[config.mk]
export PLATFORM = ihp-sg13g2
export DESIGN_NAME = serial_digit_sub
export DESIGN_NICKNAME = d
export VERILOG_FILES = /design/src/rtl/serial_digit_sub_pkg.sv /design/src/rtl/full_sub_digit.sv /design/src/rtl/serial_digit_sub.sv
export SDC_FILE = /design/constraint.sdc
export NUM_CORES = 1
export LEC_CHECK = 0
export BUFFER_PORTS_ARGS = -buffer_cell sg13g2_buf_1
export CAP_MARGIN = 20
export CELL_PAD_IN_SITES_DETAIL_PLACEMENT = 2
export CELL_PAD_IN_SITES_GLOBAL_PLACEMENT = 2
export CORE_MARGIN = 20
export CORE_UTILIZATION = 43
export DETAILED_ROUTE_END_ITERATION = 10
export GPL_ROUTABILITY_DRIVEN = 0
export PLACE_DENSITY = 0.95
export SYNTH_ARGS = -nofsm -noshare
export SYNTH_HDL_FRONTEND = slang
export SYNTH_SLANG_ARGS = --single-unit
[constraint.sdc]
create_clock -name clk -period 2.66 [get_ports clk]
set_input_delay 0.266 -clock clk [delete_from_list [all_inputs] [get_ports clk]]
set_output_delay 0.266 -clock clk [all_outputs]
set_load 0.005 [all_outputs]
[src/rtl/serial_digit_sub_pkg.sv]
// Shared types and default sizing for the digit-serial subtractor.
package serial_digit_sub_pkg;

  localparam int DefaultWidth = 8;
  localparam int DefaultDigit = 2;

  typedef enum logic [1:0] {
    IDLE,
    RUN,
    DONE
  } subStateT;

endpackage

[src/rtl/full_sub_digit.sv]
// Combinational DIGIT-bit ripple full subtractor: d = a - b - bin, bout = borrow out of the MSB.
module full_sub_digit #(
  parameter int DIGIT = serial_digit_sub_pkg::DefaultDigit
) (
  input  logic [DIGIT-1:0] a,
  input  logic [DIGIT-1:0] b,
  input  logic             bin,
  output logic [DIGIT-1:0] d,
  output logic             bout
);

  always_comb begin
    logic borrow;
    // NOTE: every output gets a value before the loop so no path leaves it unassigned (no latch).
    d      = '0;
    borrow = bin;
    for (int i = 0; i < DIGIT; i++) begin
      d[i]   = a[i] ^ b[i] ^ borrow;
      borrow = (~a[i] & b[i]) | (~(a[i] ^ b[i]) & borrow);
    end
    bout = borrow;
  end

endmodule

[src/rtl/serial_digit_sub.sv]
// Digit-serial subtractor: DIGIT bits per cycle, valid/ready on both sides.
// Optional macro SERIAL_DIGIT_SUB_SAT_EN clamps Diff to zero when the final borrow is set.
module serial_digit_sub
  import serial_digit_sub_pkg::*;
#(
  parameter int WIDTH = DefaultWidth,
  parameter int DIGIT = DefaultDigit
) (
  input  logic             clk,
  input  logic             rst_n,
  input  logic             in_valid,
  output logic             in_ready,
  input  logic [WIDTH-1:0] A,
  input  logic [WIDTH-1:0] B,
  input  logic             BorrowIn,
  output logic             out_valid,
  input  logic             out_ready,
  output logic [WIDTH-1:0] Diff,
  output logic             BorrowOut,
  output logic             busy
);

  localparam int N  = WIDTH / DIGIT;
  localparam int CW = (N > 1) ? $clog2(N) : 1;

  if (DIGIT < 1 || (WIDTH % DIGIT) != 0) begin : gBadParams
    $error("serial_digit_sub: WIDTH must be a positive multiple of DIGIT");
  end

  subStateT               state;
  logic [WIDTH-1:0]       aShift;
  logic [WIDTH-1:0]       bShift;
  logic [WIDTH-1:0]       diffShift;
  logic                   borrowReg;
  logic [CW-1:0]          count;
  logic [DIGIT-1:0]       digitDiff;
  logic                   digitBorrow;
  logic [WIDTH+DIGIT-1:0] shiftCat;
  logic [WIDTH-1:0]       nextDiff;
  logic [WIDTH-1:0]       finalDiff;

  full_sub_digit #(.DIGIT(DIGIT)) uDigit (
    .a    (aShift[DIGIT-1:0]),
    .b    (bShift[DIGIT-1:0]),
    .bin  (borrowReg),
    .d    (digitDiff),
    .bout (digitBorrow)
  );

  // New digit enters at the MSB end; the concatenation also covers DIGIT == WIDTH.
  assign shiftCat = {digitDiff, diffShift};
  assign nextDiff = shiftCat[WIDTH+DIGIT-1:DIGIT];

`ifdef SERIAL_DIGIT_SUB_SAT_EN
  assign finalDiff = digitBorrow ? '0 : nextDiff;
`else
  assign finalDiff = nextDiff;
`endif

  // Diff/BorrowOut are separate from the working shift/borrow registers so they
  // hold the previous result while a new operation is in flight.
  // NOTE: all state is written with non-blocking assignments so every register samples pre-edge values.
  always_ff @(posedge clk or negedge rst_n) begin
    if (!rst_n) begin
      state     <= IDLE;
      aShift    <= '0;
      bShift    <= '0;
      diffShift <= '0;
      borrowReg <= 1'b0;
      count     <= '0;
      in_ready  <= 1'b1;
      out_valid <= 1'b0;
      busy      <= 1'b0;
      Diff      <= '0;
      BorrowOut <= 1'b0;
    end else begin
      case (state)
        IDLE: begin
          if (in_valid) begin
            aShift    <= A;
            bShift    <= B;
            borrowReg <= BorrowIn;
            diffShift <= '0;
            count     <= '0;
            in_ready  <= 1'b0;
            busy      <= 1'b1;
            state     <= RUN;
          end
        end
        RUN: begin
          aShift    <= aShift >> DIGIT;
          bShift    <= bShift >> DIGIT;
          diffShift <= nextDiff;
          borrowReg <= digitBorrow;
          count     <= count + CW'(1);
          if (count == CW'(N - 1)) begin
            Diff      <= finalDiff;
            BorrowOut <= digitBorrow;
            out_valid <= 1'b1;
            state     <= DONE;
          end
        end
        DONE: begin
          if (out_ready) begin
            out_valid <= 1'b0;
            busy      <= 1'b0;
            in_ready  <= 1'b1;
            state     <= IDLE;
          end
        end
        default: state <= IDLE;
      endcase
    end
  end

endmodule

==> flow_metrics.tcl, run 1 <==
set metrics [dict create \
    status "finished, final reports clean" \
    rr_worst_depth 4 \
    slew_headroom_pct 86.8 \
    yosys_warnings 1 \
    end_kind "register" \
    ioPinCount 33 \
    crit_path_max_fanout 8 \
    ant_nets 0 \
    n_antenna_cell 0 \
    cp_cell_sequence "o21ai_1 > buf_1 > buf_1 > mux2_1" \
    synth.area.top_cells "dfrbpq_1 58%, mux2_1 17%, a22oi_1 3.3%" \
    drv_cap 0 \
    yosys.area.top_type_share_pct 57.5 \
    start_util_pct 45.7 \
    grt_remaining_overflow 0 \
    synth_nets 170 \
    grt_pass1_wl_mm 10.1 \
    synth.most_common_cell "dfrbpq_1" \
    cts_hold_buffers 0 \
    numCtsBuffers 9 \
    port_buffers 32 \
    worst_r2r_endpoint "aShift[1]" \
    worstSetupStartpointType "register" \
    syn_inst 149 \
    root_buffer "buf_4" \
    fin_ws_ns 1.25 \
    fillCellCount 446 \
    period_share_pct 52.9 \
    total_power_uw 2180 \
    drv_fanout 0 \
    syn_area_mm2 0.00332 \
    ys_ff_latch 39 \
    cp_data_required_time_ns 2.76 \
    crit_family "buffers and inverters" \
    dp_cells 186 \
    h-tree-depth 3 \
    wirelength_mm 6.22 \
    postCtsSetupBuffers 0 \
    final_cells 196 \
    use_metal3_pct 7.68 \
    synth_cell_type_count 22 \
    hold_class "in -> reg" \
    die-area_mm2 0.0164 \
    top_usage_layer "Metal2" \
    route.layer.metal2.wl_mm 3.82 \
    ys.flop_type "dfrbpq_1" \
    worst-path-buf-inv 2 \
    cts_buffer_depth 2 \
    power_density_mw_per_mm2 610 \
    die_x_um 128 \
    rsz0062_at_grt "no" \
    critPathMostFrequentCell "buf_1" \
    vias_per_cell 6.32 \
    cpMaxStageDelayCell "o21ai_1" \
    fin_crit_ns 1.41 \
    arrival_ns 1.51 \
    timing.fmax_mhz 710 \
    hold_path_end "out_valid" \
    drive_gt1_share_pct 6.63 \
    vias 1238 \
    synth_common_cells "39 x dfrbpq_1, 31 x mux2_1, 11 x o21ai_1" \
    wl_per_cell_um 31.7 \
    fin_hold_ws_ns 0.218 \
    dr_wl_metal4_um 49 \
    core_mm2 0.00726 \
    syn_to_final_growth_pct 7.70 \
    grt_antenna_before_repair 0 \
    fin_tns_setup_ns 0 \
    grt_max_degree 9 \
    rows 22 \
    ys_seq_area_share_pct 57.5 \
    grt.total_usage_pct 5.77 \
    yosysTopAreaCell "dfrbpq_1" \
    taps 0 \
    p_leak_uw 0.245 \
    r2r_slack_ns 1.25 \
    peakVddDrop_uv 4200 \
    worstSetupPathType "reg -> reg" \
    cts_sinks 39 \
    drtIter0Drc 55 \
    place_ws_ns 1.13 \
    cts_repair_resize_count 0 \
    avgSynthCellArea_um2 22.3 \
    drt_pass1_iterations 4 \
    die_h_um 128 \
    r2r-start "state[0]" \
    clkSlewWorstSetupHoldPaths_ns 0.04 \
    metal4_usage_pct 0 \
    hold_depth 2 \
    slowest_delay_ns 0.30 \
    min_from "out_ready" \
    grt_use_metal2_pct 16.5 \
    route.metal3.wl_mm 2.35 \
    skew_ns 0.00256 \
    nets 218 \
    setup_viol_count_final 0 \
    hpwl_mm 4.88 \
    grt_pass1_vias 1400 \
    maxSlewViolCount 0 \
    drc 0 \
    cts_tree "built" \
    hold_violations 0 \
    tightest_slew_ns 0.330 \
    clk_latency_ns 0.22 \
]
state kept, by name, summed over array words and instances (netlist names):
signal / flops
BorrowOut: 1
Diff: 8
aShift: 8
bShift: 8
borrowReg: 1
busy: 1
count: 2
diffShift: 6
in_ready: 1
out_valid: 1
state: 2
worst max path at each step:
stage          startpoint         to  slack, ns  cells past startpoint
6_report         state[0]  aShift[1]       1.25                      4
2_1_floorplan    state[0]  bShift[0]       1.75                      4
3_3_place_gp     in_valid  aShift[1]       1.24                      5
3_5_place_dp     in_valid  aShift[1]       1.13                      5
5_1_grt          state[0]  aShift[1]       1.12                      4
4_1_cts          state[0]  aShift[1]       1.23                      4
layout make-up:
type / instances / area, µm² / share of cell area (%)
multi-input combinational: 94 / 1160 / 32.4
clock inverter: 1 / 5.44 / 0.152
sequential: 39 / 1910 / 53.4
timing repair buffer: 44 / 319 / 8.93
inverter: 9 / 50.8 / 1.42
clock buffer: 9 / 131 / 3.65
cell families after synthesis:
group	after synthesis	synth area share (%)
buffers and inverters	16	7.54
xor gates and xnor gates	4	1.75
muxes	31	16.9
DFF	39	57.5
and+or+nand+nor	31	7.92
AOI/OAI and AO/OA	28	8.30
power breakdown:
group	switching (µW)	internal (µW)	total (µW)
registers	121	1150	1270
clock network	123	125	248
logic	313	352	664
worst register-to-register path, stage by stage (launching register included):
cell and delay (ns):
dfrbpq_1 0.22, o21ai_1 0.30, buf_1 0.29, buf_1 0.26, mux2_1 0.22
through the flow:
| stage | area (µm²) | utilization, % |
|---|---|---|
| floorplan | 3320 | - |
| global placement | 3440 | 47.4 |
| detailed placement | 3440 | 47.4 |
| CTS | 3580 | 49.2 |
| global route | 3580 | 49.2 |
| finish | 3580 | 49.2 |
metal layers:
metal / vias up / part of all wire, %
Metal1: 638 / -
Metal2: 592 / 61
Metal3: 8 / 38
Metal4: 0 / 0.79
Metal5: - / 0
cells in the final DEF, fill, tap and decap left out:
cell,instances
and3_2,1
nand3b_1,1
nand2b_1,4
xor2_1,1
nand3_1,2
a22oi_1,10
nand2b_2,1
nor2_1,10
a21oi_1,6
a21o_1,1
xnor2_1,3
nor2b_1,2
o21ai_1,11
buf_4,9
inv_1,9
nor2b_2,1
nand2_1,9
inv_2,1
buf_1,44
mux2_1,31
dfrbpq_1,39
(Power assumes the default switching activity.)
==> run 2, diff against run 1 <==
- ABC_AREA: default -> 1
- CORE_UTILIZATION: 43 -> 36
- PLACE_DENSITY: 0.95 -> 0.91
- clock period: 2.66 -> 1.3 ns (I/O delays scaled with it)
==> run 2 against run 1 <==
Final cell count grew 22%. Largest cell class unchanged. Non-clock buffer count rose by 7. Total power is 100% higher. First-iteration DRC count up 11%. Sequential power grew 100%. Via count rose by 8.5%.
==> flow_metrics.tcl, run 2 <==
set metrics [dict create \
    syn_area_mm2 0.00312 \
    worstSetupPathType "reg -> reg" \
    ioPinCount 33 \
    status "finished, final reports clean" \
    cp_data_required_time_ns 1.41 \
    worst_r2r_endpoint "bShift[5]" \
    taps 0 \
    rr_worst_depth 7 \
    fin_tns_setup_ns 0 \
    final_cell_mix "50 x buf_1, 39 x dfrbpq_1, 31 x o21ai_1, 25 x nand2_1, 24 x inv_1" \
    slowest_delay_ns 0.22 \
    synth_cell_type_count 19 \
    r2r_slack_ns 0.19 \
    cts_buffer_depth 2 \
    synth.most_common_cell "dfrbpq_1" \
    drv_cap 0 \
    min_from "B[7]" \
    maxSlewViolCount 0 \
    ys.flop_type "dfrbpq_1" \
    hold_violations 0 \
    core_mm2 0.00805 \
    synth.area.top_cells "dfrbpq_1 61%, o21ai_1 9.0%, nand2_1 5.8%" \
    r2r-start "state[0]" \
    rsz0062_at_grt "no" \
    skew_ns 0.00307 \
    grt_max_degree 9 \
    wirelength_mm 6.04 \
    die_x_um 133 \
    grt_antenna_before_repair 0 \
    final_util_pct 44.7 \
    worstSetupStartpointType "register" \
    cts_sinks 39 \
    yosysTopAreaCell "dfrbpq_1" \
    ys_seq_area_share_pct 61.2 \
    fin_crit_ns 1.11 \
    ys_ff_latch 39 \
    yosys.area.top_type_share_pct 61.2 \
    peakVddDrop_uv 9330 \
    start_util_pct 38.8 \
    yosys_warnings 1 \
    period_share_pct 85.6 \
    die-area_mm2 0.0177 \
    wl_per_cell_um 25.3 \
    grt_pass1_wl_mm 9.53 \
    avgSynthCellArea_um2 17.0 \
    crit_path_max_fanout 7 \
    h-tree-depth 3 \
    hpwl_mm 4.76 \
    die_h_um 133 \
    hold_depth 3 \
    n_antenna_cell 0 \
    fin_hold_ws_ns 0.0606 \
    power_density_mw_per_mm2 1230 \
    synth_common_cells "39 x dfrbpq_1, 31 x o21ai_1, 25 x nand2_1" \
    drt_pass1_iterations 4 \
    hold_path_end "bShift[7]" \
    grt.total_usage_pct 5.02 \
    drtIter0Drc 61 \
    syn_to_final_growth_pct 15.3 \
    root_buffer "buf_4" \
    grt_pass1_vias 1514 \
    arrival_ns 1.22 \
    p_leak_uw 0.285 \
    drive_gt1_share_pct 6.28 \
    hold_class "in -> reg" \
    synth_nets 205 \
    end_kind "register" \
    startpoint "state[0]" \
    port_buffers 32 \
    setup_viol_count_final 0 \
    grt_remaining_overflow 0 \
    numCtsBuffers 9 \
    vias 1343 \
    layout_commonest_cell "buf_1" \
    critPathMostFrequentCell "buf_1" \
    clk_latency_ns 0.23 \
    vias_per_cell 5.62 \
    timing.fmax_mhz 898 \
    cpMaxStageDelayCell "dfrbpq_1" \
    nets 261 \
    reg_top3 "Diff x8, aShift x8, bShift x8" \
    cp_cell_sequence "inv_2 > nor2_2 > buf_1 > buf_1 > nand2_1 > o21ai_1 > a21oi_1" \
    clkSlewWorstSetupHoldPaths_ns 0.04 \
    cts_hold_buffers 0 \
    drc 0 \
    postCtsSetupBuffers 0 \
    ant_nets 0 \
    syn_inst 184 \
    rows 23 \
    tightest_slew_ns 0.274 \
    slew_headroom_pct 89.1 \
    cts_tree "built" \
    cts_repair_resize_count 0 \
    drv_fanout 0 \
]
==> run 2: cell types whose count changed in the layout (fill, tap and decap cells not counted), moves of 4 or more <==
| cell | change |
|---|---|
| nand2b_1 | +10 |
| nand3_1 | +4 |
| inv_1 | +15 |
| a21oi_1 | +7 |
| buf_1 | +6 |
| nand2_1 | +16 |
| mux2_1 | -28 |
| o21ai_1 | +20 |
| a22oi_1 | -9 |
==> run 2: worst max-delay path, delay by kind of cell, from the launching register on <==
family                 cells  cell delay, ns
and+or+nand+nor            2            0.22
AOI/OAI and AO/OA          2            0.13
buffers and inverters      3            0.42
DFF                        1            0.22
==> run 2: layer usage <==
metal	track usage, %	vias to the layer above	routed length (µm)
Metal1	-	732	-
Metal5	0	-	0
Metal2	12.6	608	3290
Metal3	7.94	3	2710
Metal4	0.133	0	37
==> run 2: layout make-up <==
class | instances | area [µm²]
clock buffer | 9 | 131
clock inverter | 1 | 5.44
fill | 544 | 4450
inverter | 26 | 154
multi-input combinational | 113 | 1010
sequential | 39 | 1910
timing repair buffer | 51 | 386
==> run 2: per-stage QoR <==
step                worst slack (ns)  cells  total power (µW)  area (µm²)
floorplan                      0.314    184              3470        3120
global placement               0.256    229              3880        3470
detailed placement             0.194    229              3970        3470
CTS                            0.175    239              4500        3600
global route                  0.0597    239              4750        3600
finish                         0.187    239              4440        3600
==> run 2: worst max path at each step <==
stage	to	slack (ns)
floorplan	Diff[6]	0.31
CTS	aShift[4]	0.17
detailed placement	bShift[5]	0.19
finish	bShift[5]	0.19
global placement	aShift[1]	0.26
global route	bShift[5]	0.06
==> run 2: cells by family (layout without fill, tap and decap cells) <==
family          after synthesis  in the layout  share of synthesized area (%)
compound gates               45             45                           13.1
xor+xnor                      3              3                           1.39
buf+inv                      32             87                           6.33
flops                        39             39                           61.2
mux                           3              3                           1.74
simple gates                 62             62                           16.2
==> run 2: power by group <==
part | total (µW) | switching [µW] | internal [µW]
clock network | 523 | 267 | 256
logic | 1360 | 829 | 531
registers | 2560 | 155 | 2400
total | 4440 | 1250 | 3190
